--- src/rtl/conv_tile_dispatcher.sv ---
// rtl/conv_tile_dispatcher.sv - splits a convolution job into NMCU waves and drives lane addresses/starts
// Optional DISPATCH_PERF_EN adds perf_cycles/perf_waves job counters.
module conv_tile_dispatcher #(
   parameter  int ADDR_WIDTH     = 16,
   parameter  int NUM_NMCUS      = 9,
   parameter  int MAX_INPUT_DIM  = 15,
   parameter  int MAX_KERNEL_DIM = 7,
   localparam int DW             = $clog2(MAX_INPUT_DIM) + 1,
   localparam int KW             = $clog2(MAX_KERNEL_DIM) + 1
) (
   input  logic                            clk,
   input  logic                            rst,
   input  logic                            cmd_valid,
   output logic                            cmd_ready,
   input  logic [ADDR_WIDTH-1:0]           cmd_input_base,
   input  logic [ADDR_WIDTH-1:0]           cmd_output_base,
   input  logic [DW-1:0]                   cmd_input_width,
   input  logic [DW-1:0]                   cmd_input_height,
   input  logic [KW-1:0]                   cmd_kernel_dim,
   input  logic [ADDR_WIDTH-1:0]           cmd_desc,
   output logic [ADDR_WIDTH-1:0]           nmcu_desc,
   output logic [NUM_NMCUS*ADDR_WIDTH-1:0] input_addr,
   output logic [NUM_NMCUS*ADDR_WIDTH-1:0] output_addr,
   output logic [DW-1:0]                   full_input_width,
   output logic [DW-1:0]                   full_input_height,
   output logic [DW-1:0]                   full_output_width,
   output logic [DW-1:0]                   full_output_height,
   output logic [NUM_NMCUS-1:0]            start,
   input  logic [NUM_NMCUS-1:0]            done,
   output logic                            busy,
   output logic                            job_done,
   output logic                            job_err
`ifdef DISPATCH_PERF_EN
   ,
   output logic [31:0]                     perf_cycles,
   output logic [7:0]                      perf_waves
`endif
);
   localparam int LW = (NUM_NMCUS > 1) ? $clog2(NUM_NMCUS) : 1;

   typedef enum logic [2:0] {
      S_IDLE, S_CHECK, S_ASSIGN, S_ISSUE, S_WAIT, S_RELEASE, S_FINISH
   } state_t;

   state_t                r_state;
   logic [ADDR_WIDTH-1:0] r_in_base, r_out_base, r_desc;
   logic [DW-1:0]         r_w, r_h, r_ow, r_oh, r_row, r_col;
   logic [KW-1:0]         r_k;
   logic [LW-1:0]         r_lane;
   logic [NUM_NMCUS-1:0]  r_mask, r_seen, r_start;
   logic [ADDR_WIDTH-1:0] r_in_addr  [NUM_NMCUS];
   logic [ADDR_WIDTH-1:0] r_out_addr [NUM_NMCUS];
   logic                  r_more, r_err, r_job_done, r_job_err;

   logic                  w_bad, w_last_pix, w_last_lane;
   logic [DW-1:0]         w_ow, w_oh;
   logic [ADDR_WIDTH-1:0] w_in_addr, w_out_addr;
   logic [NUM_NMCUS-1:0]  w_seen_nxt;

   assign w_bad = (r_k == '0) || (r_k > KW'(MAX_KERNEL_DIM))
                || (r_w > DW'(MAX_INPUT_DIM)) || (r_h > DW'(MAX_INPUT_DIM))
                || (DW'(r_k) > r_w) || (DW'(r_k) > r_h);
   assign w_ow        = r_w - DW'(r_k) + DW'(1);
   assign w_oh        = r_h - DW'(r_k) + DW'(1);
   assign w_last_pix  = (r_row == r_oh - DW'(1)) && (r_col == r_ow - DW'(1));
   assign w_last_lane = (r_lane == LW'(NUM_NMCUS - 1));
   // Address arithmetic is deliberately modulo 2^ADDR_WIDTH.
   assign w_in_addr  = r_in_base + ADDR_WIDTH'(r_row) * ADDR_WIDTH'(r_w) + ADDR_WIDTH'(r_col);
   assign w_out_addr = r_out_base + ADDR_WIDTH'(r_row) * ADDR_WIDTH'(r_ow) + ADDR_WIDTH'(r_col);
   assign w_seen_nxt = r_seen | (done & r_mask);

   always_ff @(posedge clk) begin
      if (!rst) begin
         r_state    <= S_IDLE;
         r_in_base  <= '0;
         r_out_base <= '0;
         r_desc     <= '0;
         r_w        <= '0;
         r_h        <= '0;
         r_ow       <= '0;
         r_oh       <= '0;
         r_k        <= '0;
         r_row      <= '0;
         r_col      <= '0;
         r_lane     <= '0;
         r_mask     <= '0;
         r_seen     <= '0;
         r_start    <= '0;
         r_more     <= 1'b0;
         r_err      <= 1'b0;
         r_job_done <= 1'b0;
         r_job_err  <= 1'b0;
         for (int i = 0; i < NUM_NMCUS; i++) begin
            r_in_addr[i]  <= '0;
            r_out_addr[i] <= '0;
         end
      end else begin
         r_job_done <= 1'b0;
         r_job_err  <= 1'b0;
         case (r_state)
            S_IDLE: if (cmd_valid) begin
               r_in_base  <= cmd_input_base;
               r_out_base <= cmd_output_base;
               r_desc     <= cmd_desc;
               r_w        <= cmd_input_width;
               r_h        <= cmd_input_height;
               r_k        <= cmd_kernel_dim;
               r_err      <= 1'b0;
               r_state    <= S_CHECK;
            end
            S_CHECK: begin
               if (w_bad) begin
                  r_err      <= 1'b1;
                  r_job_done <= 1'b1;
                  r_job_err  <= 1'b1;
                  r_state    <= S_FINISH;
               end else begin
                  r_ow    <= w_ow;
                  r_oh    <= w_oh;
                  r_row   <= '0;
                  r_col   <= '0;
                  r_lane  <= '0;
                  r_mask  <= '0;
                  for (int i = 0; i < NUM_NMCUS; i++) begin
                     r_in_addr[i]  <= '0;
                     r_out_addr[i] <= '0;
                  end
                  r_state <= S_ASSIGN;
               end
            end
            S_ASSIGN: begin
               r_in_addr[r_lane]  <= w_in_addr;
               r_out_addr[r_lane] <= w_out_addr;
               r_mask[r_lane]     <= 1'b1;
               if (r_col == r_ow - DW'(1)) begin
                  r_col <= '0;
                  r_row <= r_row + DW'(1);
               end else begin
                  r_col <= r_col + DW'(1);
               end
               if (w_last_pix || w_last_lane) begin
                  r_more  <= !w_last_pix;
                  r_lane  <= '0;
                  r_state <= S_ISSUE;
               end else begin
                  r_lane <= r_lane + LW'(1);
               end
            end
            S_ISSUE: begin
               r_start <= r_mask;
               r_seen  <= '0;
               r_state <= S_WAIT;
            end
            S_WAIT: begin
               r_seen  <= w_seen_nxt;
               r_start <= r_mask & ~w_seen_nxt;
               if (w_seen_nxt == r_mask) r_state <= S_RELEASE;
            end
            S_RELEASE: begin
               r_start <= '0;
               // Hold until every active done drops so a stale level cannot finish the next wave.
               if ((done & r_mask) == '0) begin
                  if (r_more) begin
                     r_mask <= '0;
                     r_lane <= '0;
                     for (int i = 0; i < NUM_NMCUS; i++) begin
                        r_in_addr[i]  <= '0;
                        r_out_addr[i] <= '0;
                     end
                     r_state <= S_ASSIGN;
                  end else begin
                     r_job_done <= 1'b1;
                     r_job_err  <= r_err;
                     r_state    <= S_FINISH;
                  end
               end
            end
            S_FINISH: r_state <= S_IDLE;
            default:  r_state <= S_IDLE;
         endcase
      end
   end

   for (genvar k = 0; k < NUM_NMCUS; k++) begin : g_pack
      assign input_addr[k*ADDR_WIDTH +: ADDR_WIDTH]  = r_in_addr[k];
      assign output_addr[k*ADDR_WIDTH +: ADDR_WIDTH] = r_out_addr[k];
   end

   assign cmd_ready          = (r_state == S_IDLE);
   assign busy               = (r_state != S_IDLE);
   assign start              = r_start;
   assign job_done           = r_job_done;
   assign job_err            = r_job_err;
   assign nmcu_desc          = r_desc;
   assign full_input_width   = r_w;
   assign full_input_height  = r_h;
   assign full_output_width  = r_ow;
   assign full_output_height = r_oh;

`ifdef DISPATCH_PERF_EN
   logic [31:0] r_perf_cycles;
   logic [7:0]  r_perf_waves;

   always_ff @(posedge clk) begin
      if (!rst) begin
         r_perf_cycles <= '0;
         r_perf_waves  <= '0;
      end else if (r_state == S_IDLE) begin
         if (cmd_valid) begin
            r_perf_cycles <= '0;
            r_perf_waves  <= '0;
         end
      end else begin
         if (r_perf_cycles != 32'hFFFF_FFFF) r_perf_cycles <= r_perf_cycles + 32'd1;
         if (r_state == S_ISSUE) r_perf_waves <= r_perf_waves + 8'd1;
      end
   end

   assign perf_cycles = r_perf_cycles;
   assign perf_waves  = r_perf_waves;
`endif
endmodule

--- config.mk ---
export PLATFORM = asap7
export DESIGN_NAME = conv_tile_dispatcher
export DESIGN_NICKNAME = d
export VERILOG_FILES = /design/src/rtl/conv_tile_dispatcher.sv
export SDC_FILE = /design/constraint.sdc
export NUM_CORES = 1
export LEC_CHECK = 0
export ABC_AREA = 0
export BUFFER_PORTS_ARGS = -buffer_cell BUFx4_ASAP7_75t_R
export CORE_ASPECT_RATIO = 2
export CORE_MARGIN = 1.2
export CORE_UTILIZATION = 49
export CORNER = WC
export DETAILED_ROUTE_END_ITERATION = 10
export GPL_ROUTABILITY_DRIVEN = 0
export PLACE_DENSITY_LB_ADDON = 0.05
export SLEW_MARGIN = 20
export SYNTH_ARGS = -nofsm -noshare
export SYNTH_HDL_FRONTEND = slang
export SYNTH_SLANG_ARGS = --single-unit
--- constraint.sdc ---
# times in ps, capacitances in fF
create_clock -name clk -period 1130 [get_ports clk]
set_input_delay 226 -clock clk [delete_from_list [all_inputs] [get_ports clk]]
set_output_delay 226 -clock clk [all_outputs]
set_load 5 [all_outputs]
* Yosys cells after proc, flatten, opt, wreduce, memory -nomap -nowiden
Memories as Yosys holds them, arrays and structs flattened.
Cells that the tools add are included.
** Word-level totals
- Bits in latches :: 0
- Memory bits (read-only) :: 0
- Input bits :: 74
- Output and inout bits :: 337
- Memories :: 2
- Memory bits (writable) :: 288
- Word-level logic and storage cells :: 220
- Bits in registers :: 120
** Memory list
- r_in_addr :: depth 9, bits a word 16, rd ports 9, clocked after memory_dff 0, write ports 9, RTL line 51 : logic [ADDR_WIDTH-1:0] r_in_addr [NUM_NMCUS];
- r_out_addr :: depth 9, bits a word 16, rd ports 9, clocked after memory_dff 0, write ports 9, RTL line 52 : logic [ADDR_WIDTH-1:0] r_out_addr [NUM_NMCUS];
** Operators by class
- Bitwise operators :: 42
- Eq/ne operators :: 17
- Multiplexer cells :: 90
- Shift-type cells :: 0
- Magnitude comparators :: 7
- Divide/modulo/power cells :: 0
- $add $sub $neg :: 13
- Reduce and logical (&&, ||, !) cells :: 28
- $mul :: 2
** Operator list (count)
- two-way mux 16 bit :: 38
- one-hot mux 9 bit (3 select lines) :: 2
- bitwise OR 1 bit :: 36
- adder 16 x 10 -> 16 bit :: 2
- adder 16 x 5 -> 16 bit :: 2
- OR reduction 16 bit :: 2
- two-way mux 9 bit :: 3
- two-way mux 4 bit :: 6
- two-way mux 1 bit :: 23
- adder 5 x 1 -> 5 bit (second input constant) :: 4
- multiplier 5 x 5 -> 10 bit :: 2
- one-hot mux 5 bit (2 select lines) :: 2
- AND 9 bit :: 2
- two-way mux 3 bit :: 6
- bitwise OR 9 bit :: 2
- one-hot mux 3 bit (6 select lines) :: 1
- one-hot mux 9 bit (2 select lines) :: 1
- != test 2 bit (second input constant) :: 8
- two-way mux 5 bit :: 3
- one-hot mux 4 bit (3 select lines) :: 1
- equality test 5 bit :: 2
- > comparator 4 x 5 -> 1 bit :: 2
- > comparator 5 x 4 -> 1 bit (second input constant) :: 2
- subtractor 5 x 1 -> 5 bit (second input constant) :: 2
- 25 further kinds :: 45

* Logic depth before layout (Yosys ltp)
Gate-level depths: netlist of the first run.
- Depth in word-level cells :: 13
- Gate-level depth with buffers :: 24
- Mapped depth without buffers :: 22

* Least setup slack after synthesis of the first run
Ideal clock, no wire load.
- Path kind :: register -> register
- Start :: register r_row[0]
- End :: memory r_in_addr[0][13]
- Cell stages (with the launch flop) :: 20
- Buffers on the path :: 2
- Arrival time :: 1160.8 ps
- Setup time :: 29.8 ps
- Period minus slack after synthesis :: 1190.6 ps
- Slack :: -60.6 ps
- Data required time :: 1100.2 ps
- Cells stage by stage :: DFFHQNx1 -> BUFx2 -> BUFx2 -> NOR2x1 -> FAx1 -> FAx1 -> FAx1 -> INVx1 -> FAx1 -> INVx1 -> FAx1 -> OR2x2 -> AO21x1 -> AND3x1 -> OA21x2 -> AOI211x1 -> AO33x2 -> AO21x1 -> XNOR2x2 -> OAI22x1
** RTL lines
- start: declaration :: RTL line 47 : logic [DW-1:0] r_w, r_h, r_ow, r_oh, r_row, r_col;
- start signal: assignment :: RTL line 137 : r_row <= r_row + DW'(1);
- end: declaration :: RTL line 51

==> results of run 1 <==
through the flow:
| stage | util | instance area [µm²] | power (mW) | cells | hold slack [ps] |
|---|---|---|---|---|---|
| after floorplan | - | 305 | 0.731 | 2456 | 75.2 |
| after global placement | 0.547 | 337 | 0.787 | 2890 | 77.7 |
| after detailed placement | 0.547 | 337 | 0.788 | 2892 | 77.9 |
| after CTS | 0.564 | 347 | 1.03 | 2931 | 78.2 |
| after global routing | 0.572 | 352 | 1.07 | 2968 | 79.1 |
| final | 0.572 | 352 | 1.04 | 2968 | 77.5 |
layout by cell type (no fill, tap or decap), drive strengths merged, types with 47 or more instances in the layout:
cell,instances
BUF,534
INV,448
DFFHQN,408
OR3,172
OAI21,147
AO21,139
AND2,117
OA211,90
NAND2,76
AO32,75
XNOR2,73
AND3,71
NOR2,52
OA21,47
final timing paths:
| path | slack [ps] | end | depth (start not counted) |
|---|---|---|---|
| max reg2reg | 17 | r_out_addr[1][14] | 18 |
| min reg2reg | 77 | start[6] | 1 |
| min | 77 | start[6] | 1 |
| max | 17 | r_out_addr[1][14] | 18 |
cell usage after synthesis, types with 4 or more instances:
master    count
AO32x1       75
BUFx3        15
OR4x1         8
OAI22x1      45
OA33x2        4
AND3x1       71
MAJx2        12
AOI21x1      26
OR2x2        40
BUFx2       277
OA211x2      90
XNOR2x2      66
NAND2x1      70
AOI211x1      5
DFFHQNx1    408
FAx1         42
XOR2x2       19
AO22x1        8
AND2x2      116
AO221x1      14
NAND2x2       6
NOR2x1       52
OR3x1       171
NOR3x1        4
OA21x2       47
OAI21x1     147
AND4x1       11
INVx1       439
AO21x1      137
metal layers:
metal  global-route usage  wire length [µm]
M2                  0.288              3100
M3                  0.219              3580
M4                 0.0468               954
M5                 0.0237               200
M6                      0                 0
M7                      0                 0
sequential cells by signal, summed over array words and instances (netlist names):
name	cells
nmcu_desc	16
job_err	1
r_in_base	16
r_more	1
r_k	4
r_mask	9
full_output_width	5
job_done	1
r_seen	9
r_out_addr	144
r_err	1
full_input_width	5
start	9
r_col	5
r_out_base	16
r_lane	4
r_row	5
full_input_height	5
r_state	3
full_output_height	5
r_in_addr	144
final cells by class:
type / instances / area (µm²)
Fill cell: 3296 / 264
Multi-Input combinational cell: 1316 / 146
Sequential cell: 408 / 119
Timing Repair Buffer: 504 / 50.3
Inverter: 442 / 19.4
Clock buffer: 30 / 8.68
Tap cell: 260 / 7.58
Clock inverter: 8 / 1.36
cell families (layout without fill, tap and decap cells):
kind of cell | count (synthesis) | after routing
and+or+nand+nor | 556 | 557
buffers and inverters | 739 | 984
AOI/OAI and AO/OA | 611 | 613
xor gates and xnor gates | 88 | 92
adders and majority gates | 54 | 54
DFF | 408 | 408
critical path, delay by kind of cell, from the launching register on:
family / cells / cell delay (ps)
compound gates: 6 / 263
xor+xnor: 2 / 113
simple gates: 3 / 119
fa+ha+maj: 5 / 421
flops: 1 / 88
buf+inv: 2 / 75
what timing repair did:
action | 4_1_cts | 5_1_grt
cloned | 0 | 8
pin swaps | 3 | 46
hold endpoints to repair | 0 | 0
gates resized for setup | 3 | 39
setup endpoints to repair | 68 | 90
setup buffers | 1 | 25
where the power goes:
group	internal [mW]	switching (mW)
Combinational	0.151	0.210
Sequential	0.387	0.0288
Clock	0.133	0.122
==> impl_metrics.yaml, run 1 <==
outcome:
  outcome: "finished, final reports clean"
routing:
  routed_wirelength_um: 7840
  post-route-drc-count: 0
  first_pass_iters: 5
  viasPerCell: 7.42
  vias: 22000
  drt_iter0_drc: 699
  wl_per_cell_um: 2.64
  antenna_left: 0
synth:
  postSynthNetCount: 2572
  yosys.cell_types.count: 49
  yosysSeqAreaShare: 0.390
  synth_fa_ha_area_frac: 0.0333
  syn_avg_cell_area_um2: 0.124
  synth_comb_area_leader: "compound AO/OA/AOI/OAI gates"
  synth_area_leaders: "DFFHQNx1, BUFx2, INVx1"
  yosysWarnings: 1
  synth-xor-area-share: 0.0465
  synthesis.instances: 2456
  ys_seq_elements: 408
  synth_ff_type: "DFFHQNx1"
  synth_area_leader_cell: "DFFHQNx1"
  synth-simple-area-share: 0.165
  mappedNetlistArea_um2: 305
  synthArstFlopShare: 0
  synth_top_cell_area_share: 0.390
  synth-compound-area-share: 0.229
setup_path:
  crit_arrival_ps: 1220
  crit_chain: "BUFx6f -> OR2x2 -> FAx1 -> XOR2x2 -> FAx1 -> INVx1 -> FAx1 -> FAx1 -> FAx1 -> AO21x1 -> AO21x1 -> AND3x1 -> OA21x2 -> AOI211x1 -> AOI211x1 -> NOR2x1 -> XNOR2x1 -> AO32x1"
  crit_slowest_cell: "FAx1"
  criticalPathCategory: "flip-flop to flip-flop"
  setup.worst_path.start: "r_row[3]"
  cpMostUsedCell: "FAx1"
  reg2reg_from: "r_row[3]"
  path_max_fanout: 15
  cpPeakStageDelay_ps: 100
  cp.required_ps: 1237
  start_kind: "flip-flop"
  end_kind: "flip-flop"
die:
  core-area_um2: 616
  die_h_um: 37.7
  floorplan.die_area_um2: 755
  ios: 411
  die_w_um: 20.0
  rows: 130
  start_util: 0.495
timing:
  setup_ws_ps: 17.1
  maxSlewHeadroom: 0.192
  fin_crit_ps: 1113
  clock_skew_ps: 15.1
  setup_tns_ps: 0
  fmax_mhz: 899
  fin_crit_sh: 0.985
  rsz0062_at_grt: "true"
  worst_pin_slew_ps: 259
  hold_viol: 0
  setup_viol: 0
  slew_violations: 0
grt:
  gr-total-overflow: 0
  grt_pass1_vias: 19000
  globalRouteTotalUtil: 0.118
  grt_first_pass_wirelength_um: 11400
  grt_max_degree: 86
place:
  dp_slack_ps: -13.8
  place_hpwl_um: 5630
  io_buffers: 410
final_layout:
  fin_nets: 2809
  drive_above_1_share: 0.360
  diodes: 0
  area_growth_pct: 15.5
clocking:
  clock_latency_ps: 137
  clkSinkCount: 408
  clock_path_buffers: 3
  cts_root_buf: "BUFx8"
  tritoncts: "done"
  cts_buffers: 21
  postCtsHoldBufs: 0
  path_clk_slew_ps: 26
  cts_max_level: 1
flow_run:
  cap_violations: 0
power:
  power_density_mw_per_mm2: 2950
  p_leak_nw: 5580
  peakVddDrop_uv: 1250
min_path:
  worstHoldStart: "start[6]"
  min_path_type: "flip-flop to flip-flop"
No activity file was read; power rests on OpenSTA's default activity.
==> inputs of run 2 (changes only) <==
--- a/config.mk
+++ b/config.mk
@@ -14,6 +14,7 @@
 export DETAILED_ROUTE_END_ITERATION = 10
 export GPL_ROUTABILITY_DRIVEN = 0
 export PLACE_DENSITY_LB_ADDON = 0.05
+export RECOVER_POWER = 50
 export SLEW_MARGIN = 20
 export SYNTH_ARGS = -nofsm -noshare
 export SYNTH_HDL_FRONTEND = slang
==> impl_metrics.yaml, run 2 (synthesized netlist as in run 1, its figures left out) <==
final_layout:
  multi_input_area_um2: 146
  drive_above_1_share: 0.359
  fill_cells: 3297
  layout_commonest_cell: "INVx1"
  postLayoutCellArea_um2: 352
  layout_common_cells: "INVx1, BUFx4, DFFHQNx1"
  regArea_um2: 119
  top_regs: "r_in_addr: 144 flops, r_out_addr: 144 flops"
  diodes: 0
  fin_nets: 2809
  area_growth_pct: 15.5
clocking:
  clkSinkCount: 408
  clock_path_buffers: 3
  clock_latency_ps: 136
  tritoncts: "done"
  cts_buffers: 21
  cts_max_level: 1
  cts_root_buf: "BUFx8"
  path_clk_slew_ps: 26
power:
  p_leak_nw: 5570
  peakVddDrop_uv: 1260
  total_power_mw: 1.04
  power_density_mw_per_mm2: 2950
timing:
  maxSlewHeadroom: 0.191
  worst_pin_slew_ps: 259
  fin_crit_sh: 0.984
  hold_viol: 0
  slew_violations: 0
  fmax_mhz: 899
  setup_viol: 0
  clock_skew_ps: 13.7
  rsz0062_at_grt: "true"
  fin_crit_ps: 1112
min_path:
  min_path_type: "flip-flop to flip-flop"
routing:
  viasPerCell: 7.40
  first_pass_iters: 4
  drt_iter0_drc: 721
  wl_per_cell_um: 2.64
  post-route-drc-count: 0
  routed_wirelength_um: 7840
  antenna_left: 0
  vias: 22000
setup_path:
  start_kind: "flip-flop"
  path_max_fanout: 9
  criticalPathCategory: "flip-flop to flip-flop"
  cp.required_ps: 1237
  reg2reg_from: "full_output_width[2]"
  crit_arrival_ps: 1219
  rrSetupSlack_ps: 18
  setup.worst_path.start: "full_output_width[2]"
  crit_end: "r_out_addr[1][14]"
  end_kind: "flip-flop"
  rr_endpoint: "r_out_addr[1][14]"
  r2r_cells: 19
flow_run:
  cap_violations: 0
die:
  core-area_um2: 616
  ios: 411
  floorplan.die_area_um2: 755
  die_h_um: 37.7
  die_w_um: 20.0
  rows: 130
  start_util: 0.495
grt:
  grt_first_pass_wirelength_um: 11400
  grt_pass1_vias: 19000
  globalRouteTotalUtil: 0.118
  grt_max_degree: 86
  gr-total-overflow: 0
outcome:
  outcome: "finished, final reports clean"
place:
  io_buffers: 410
  place_area_um2: 337
  place_hpwl_um: 5630
[run 2: changes by cell type in the layout (fill, tap and decap cells not counted)]
| cell | delta |
|---|---|
| NOR3x1 | +1 |
| NOR3x2 | -1 |
[run 2: layout make-up]
cell class	instances	share of cell area
clock inverter	8	0.00385
tap	260	0.0215
timing repair buffer	504	0.143
clock buffer	30	0.0246
inverter	442	0.0551
multi-input combinational	1316	0.414
sequential	408	0.338
[run 2: timing repair]
item	CTS	global route
gates cloned	0	8
endpoints found under the setup margin	68	90
hold endpoints to repair	0	0
hold buffers	0	0
gates resized for setup	3	39
pin swaps	3	46
setup buffers	1	25
[run 2: power breakdown]
part           total (mW)  internal [mW]  switching, mW  leakage (nW)
clock               0.255          0.133          0.122           205
sequential          0.417          0.387         0.0288          1040
combinational       0.365          0.151          0.209          4330
total                1.04          0.671          0.360          5570
[run 2: how the worst min path moves through the flow]
stage	end	slack, ps	startpoint	cells after the start
after floorplan	r_out_addr[4][10]	75	r_out_addr[4][10]	1
after global placement	r_out_addr[2][12]	78	r_out_addr[2][12]	1
after detailed placement	r_in_addr[5][12]	78	r_in_addr[5][12]	1
after CTS	start[1]	78	start[1]	1
after global routing	r_out_addr[2][10]	79	r_out_addr[2][10]	1
final	start[6]	77	start[6]	1
[run 2: routing by layer]
layer | track usage | routed length (µm)
M2 | 0.288 | 3120
M3 | 0.219 | 3590
M4 | 0.0468 | 937
M5 | 0.0237 | 200
M6 | 0 | 0
M7 | 0 | 0
[run 2: per-stage QoR]
stage / cells / setup TNS [ps] / hold slack (ps) / util / setup slack, ps
finish: 2968 / 0 / 77.5 / 0.571 / 18.0
global route: 2968 / -787 / 79.1 / 0.571 / -31.9
CTS: 2931 / 0 / 78.2 / 0.564 / 2.03
detailed placement: 2892 / -234 / 77.9 / 0.547 / -13.8
global placement: 2890 / -9.19 / 77.7 / 0.547 / -1.47
floorplan: 2456 / -312 / 75.2 / - / -18.1
[run 2: worst max-delay path: stages (launching register included)]
cell	delay, ps
DFFHQNx1	92
BUFx2	61
INVx1	34
OA211x2	60
OR2x2	42
XOR2x2	45
FAx1	82
INVx1	29
FAx1	100
FAx1	84
FAx1	60
AO21x1	43
AO21x1	38
AND3x1	29
OA21x2	37
AOI211x1	42
AOI211x1	54
NOR2x1	45
XNOR2x1	54
AO32x1	49
==> inputs of run 3 (changes only) <==
--- a/config.mk
+++ b/config.mk
@@ -6,10 +6,11 @@
 export NUM_CORES = 1
 export LEC_CHECK = 0
 export ABC_AREA = 0
+export ABC_CLOCK_PERIOD_IN_PS = 1130
 export BUFFER_PORTS_ARGS = -buffer_cell BUFx4_ASAP7_75t_R
 export CORE_ASPECT_RATIO = 2
 export CORE_MARGIN = 1.2
-export CORE_UTILIZATION = 49
+export CORE_UTILIZATION = 40
 export CORNER = WC
 export DETAILED_ROUTE_END_ITERATION = 10
 export GPL_ROUTABILITY_DRIVEN = 0
==> impl_metrics.yaml, run 3 (synthesized netlist as in run 1, its figures left out) <==
clocking:
  clkSinkCount: 408
  cts_root_buf: "BUFx8"
  path_clk_slew_ps: 28
  cts_max_level: 1
  tritoncts: "done"
  cts_buffers: 22
  clock_latency_ps: 143
  clock_path_buffers: 3
  postCtsHoldBufs: 0
grt:
  grt_pass1_vias: 19400
  gr-total-overflow: 0
  globalRouteTotalUtil: 0.107
  grt_first_pass_wirelength_um: 12200
  grt_max_degree: 90
final_layout:
  diodes: 0
  area_growth_pct: 15.7
  layoutNonFillerInstCount: 2987
  fin_nets: 2799
  layout_common_cells: "INVx1, BUFx4, DFFHQNx1"
  layout_commonest_cell: "INVx1"
  top_regs: "r_in_addr: 144 flops, r_out_addr: 144 flops"
  drive_above_1_share: 0.358
  fin_util: 0.467
routing:
  routed_wirelength_um: 8430
  wl_per_cell_um: 2.82
  viasPerCell: 7.33
  post-route-drc-count: 0
  drt_iter0_drc: 447
  first_pass_iters: 4
  antenna_left: 0
  vias: 21900
place:
  dp_slack_ps: -6.25
  io_buffers: 410
  place_hpwl_um: 6080
  place_inst: 2916
setup_path:
  reg2reg_from: "r_row[2]"
  criticalPathCategory: "flip-flop to flip-flop"
  end_kind: "flip-flop"
  rr_endpoint: "r_in_addr[3][13]"
  start_kind: "flip-flop"
  rrSetupSlack_ps: 18
  cpPeakStageDelay_ps: 96
  setup.worst_path.start: "r_row[2]"
  r2r_cells: 21
  crit_chain: "BUFx6f -> OR2x2 -> FAx1 -> XNOR2x2 -> XOR2x2 -> FAx1 -> INVx1 -> FAx1 -> INVx1 -> FAx1 -> INVx1 -> FAx1 -> OR2x2 -> AO21x1 -> AND3x1 -> OA21x2 -> AOI211x1 -> AO33x2 -> AO21x2 -> XNOR2x2 -> OAI22x1"
  path_max_fanout: 8
  cp.required_ps: 1235
  crit_slowest_cell: "DFFHQNx1"
  cpMostUsedCell: "FAx1"
  crit_arrival_ps: 1217
die:
  start_util: 0.403
  core-area_um2: 756
  ios: 411
  floorplan.die_area_um2: 908
  die_h_um: 41.4
  rows: 144
  die_w_um: 21.9
power:
  p_leak_nw: 5570
  seqPwrFrac: 0.396
  peakVddDrop_uv: 1500
  power_density_mw_per_mm2: 2980
  p_comb_frac: 0.348
  p_clk_frac: 0.256
  total_power_mw: 1.05
  internal-power_mw: 0.681
  p_switching_mw: 0.365
  p_sw_frac: 0.347
timing:
  setup_viol: 0
  fin_crit_sh: 0.984
  slew_violations: 0
  maxSlewHeadroom: 0.228
  fin_crit_ps: 1112
  worst_pin_slew_ps: 247
  rsz0062_at_grt: "true"
  fmax_mhz: 899
  hold_viol: 0
  setup_ws_ps: 17.7
  setup_tns_ps: 0
  clock_skew_ps: 15.9
min_path:
  worstHoldStart: "start[0]"
  min_path_type: "flip-flop to flip-flop"
  hold_path_end: "start[0]"
  worst_hold_path.num_cells: 1
outcome:
  outcome: "finished, final reports clean"
flow_run:
  cap_violations: 0
==> run 3: changes by cell type in the layout (fill, tap and decap cells not counted), moves of 2 or more <==
cell | before | now
INVx1 | 439 | 436
INVx5 | 3 | 1
BUFx16f | 18 | 21
INVx3 | 3 | 5
BUFx10 | 3 | 5
BUFx2 | 60 | 53
BUFx4f | 7 | 4
INVx2 | 2 | 4
==> run 3: worst max path at each step <==
stage	end	slack [ps]	cells past startpoint
finish	r_in_addr[3][13]	18	21
global route	r_in_addr[1][13]	-28	20
CTS	r_in_addr[1][13]	1	21
detailed placement	r_out_addr[4][15]	-6	20
global placement	r_out_addr[1][15]	6	20
floorplan	r_in_addr[0][13]	-18	19
==> run 3: cell type report <==
| type | instances | area, µm² |
|---|---|---|
| clock buffers | 32 | 9.19 |
| clock inverters | 8 | 1.75 |
| fillers | 4046 | 403 |
| inverters | 442 | 19.4 |
| multi-input cells | 1313 | 145 |
| flip-flops and latches | 408 | 119 |
| well taps | 288 | 8.40 |
| repair buffers | 496 | 49.9 |
==> run 3: through the flow <==
step / hold slack (ps) / area (µm²)
floorplan: 75.2 / 305
global placement: 77.7 / 338
detailed placement: 77.6 / 338
CTS: 78.0 / 349
global route: 80.3 / 353
finish: 77.5 / 353
==> run 3: power by group through the flow <==
stage	Sequential, mW	Combinational [mW]	Clock (mW)
2_1_floorplan	0.420	0.312	0
3_3_place_gp	0.429	0.363	0
3_5_place_dp	0.429	0.363	0
5_1_grt	0.418	0.384	0.282
6_report	0.417	0.366	0.270
4_1_cts	0.417	0.365	0.274
==> run 3: per-layer routing <==
layer	GRT usage	routed length, µm	up-vias
M7	0	0	-
M6	0	0	0
M5	0.0169	171	0
M4	0.0426	929	163
M3	0.203	3840	1223
M2	0.262	3490	12200
M1	-	-	8285
==> run 3: repair_timing <==
action | 4_1_cts | 5_1_grt
pin swaps | 7 | 25
setup buffers | 2 | 21
resized for setup | 12 | 16
endpoints found under the setup margin | 54 | 84
gates cloned | 1 | 3
endpoints found under the hold margin | 0 | 0
==> run 3: critical path, delay by kind of cell (launching register included) <==
family / cells / cell delay, ps
XOR/XNOR: 3 / 184
adder cells (fa/ha/maj): 5 / 281
AND/OR/NAND/NOR: 3 / 128
buffers and inverters: 4 / 134
flip-flops: 1 / 96
AO/OA/AOI/OAI: 6 / 243
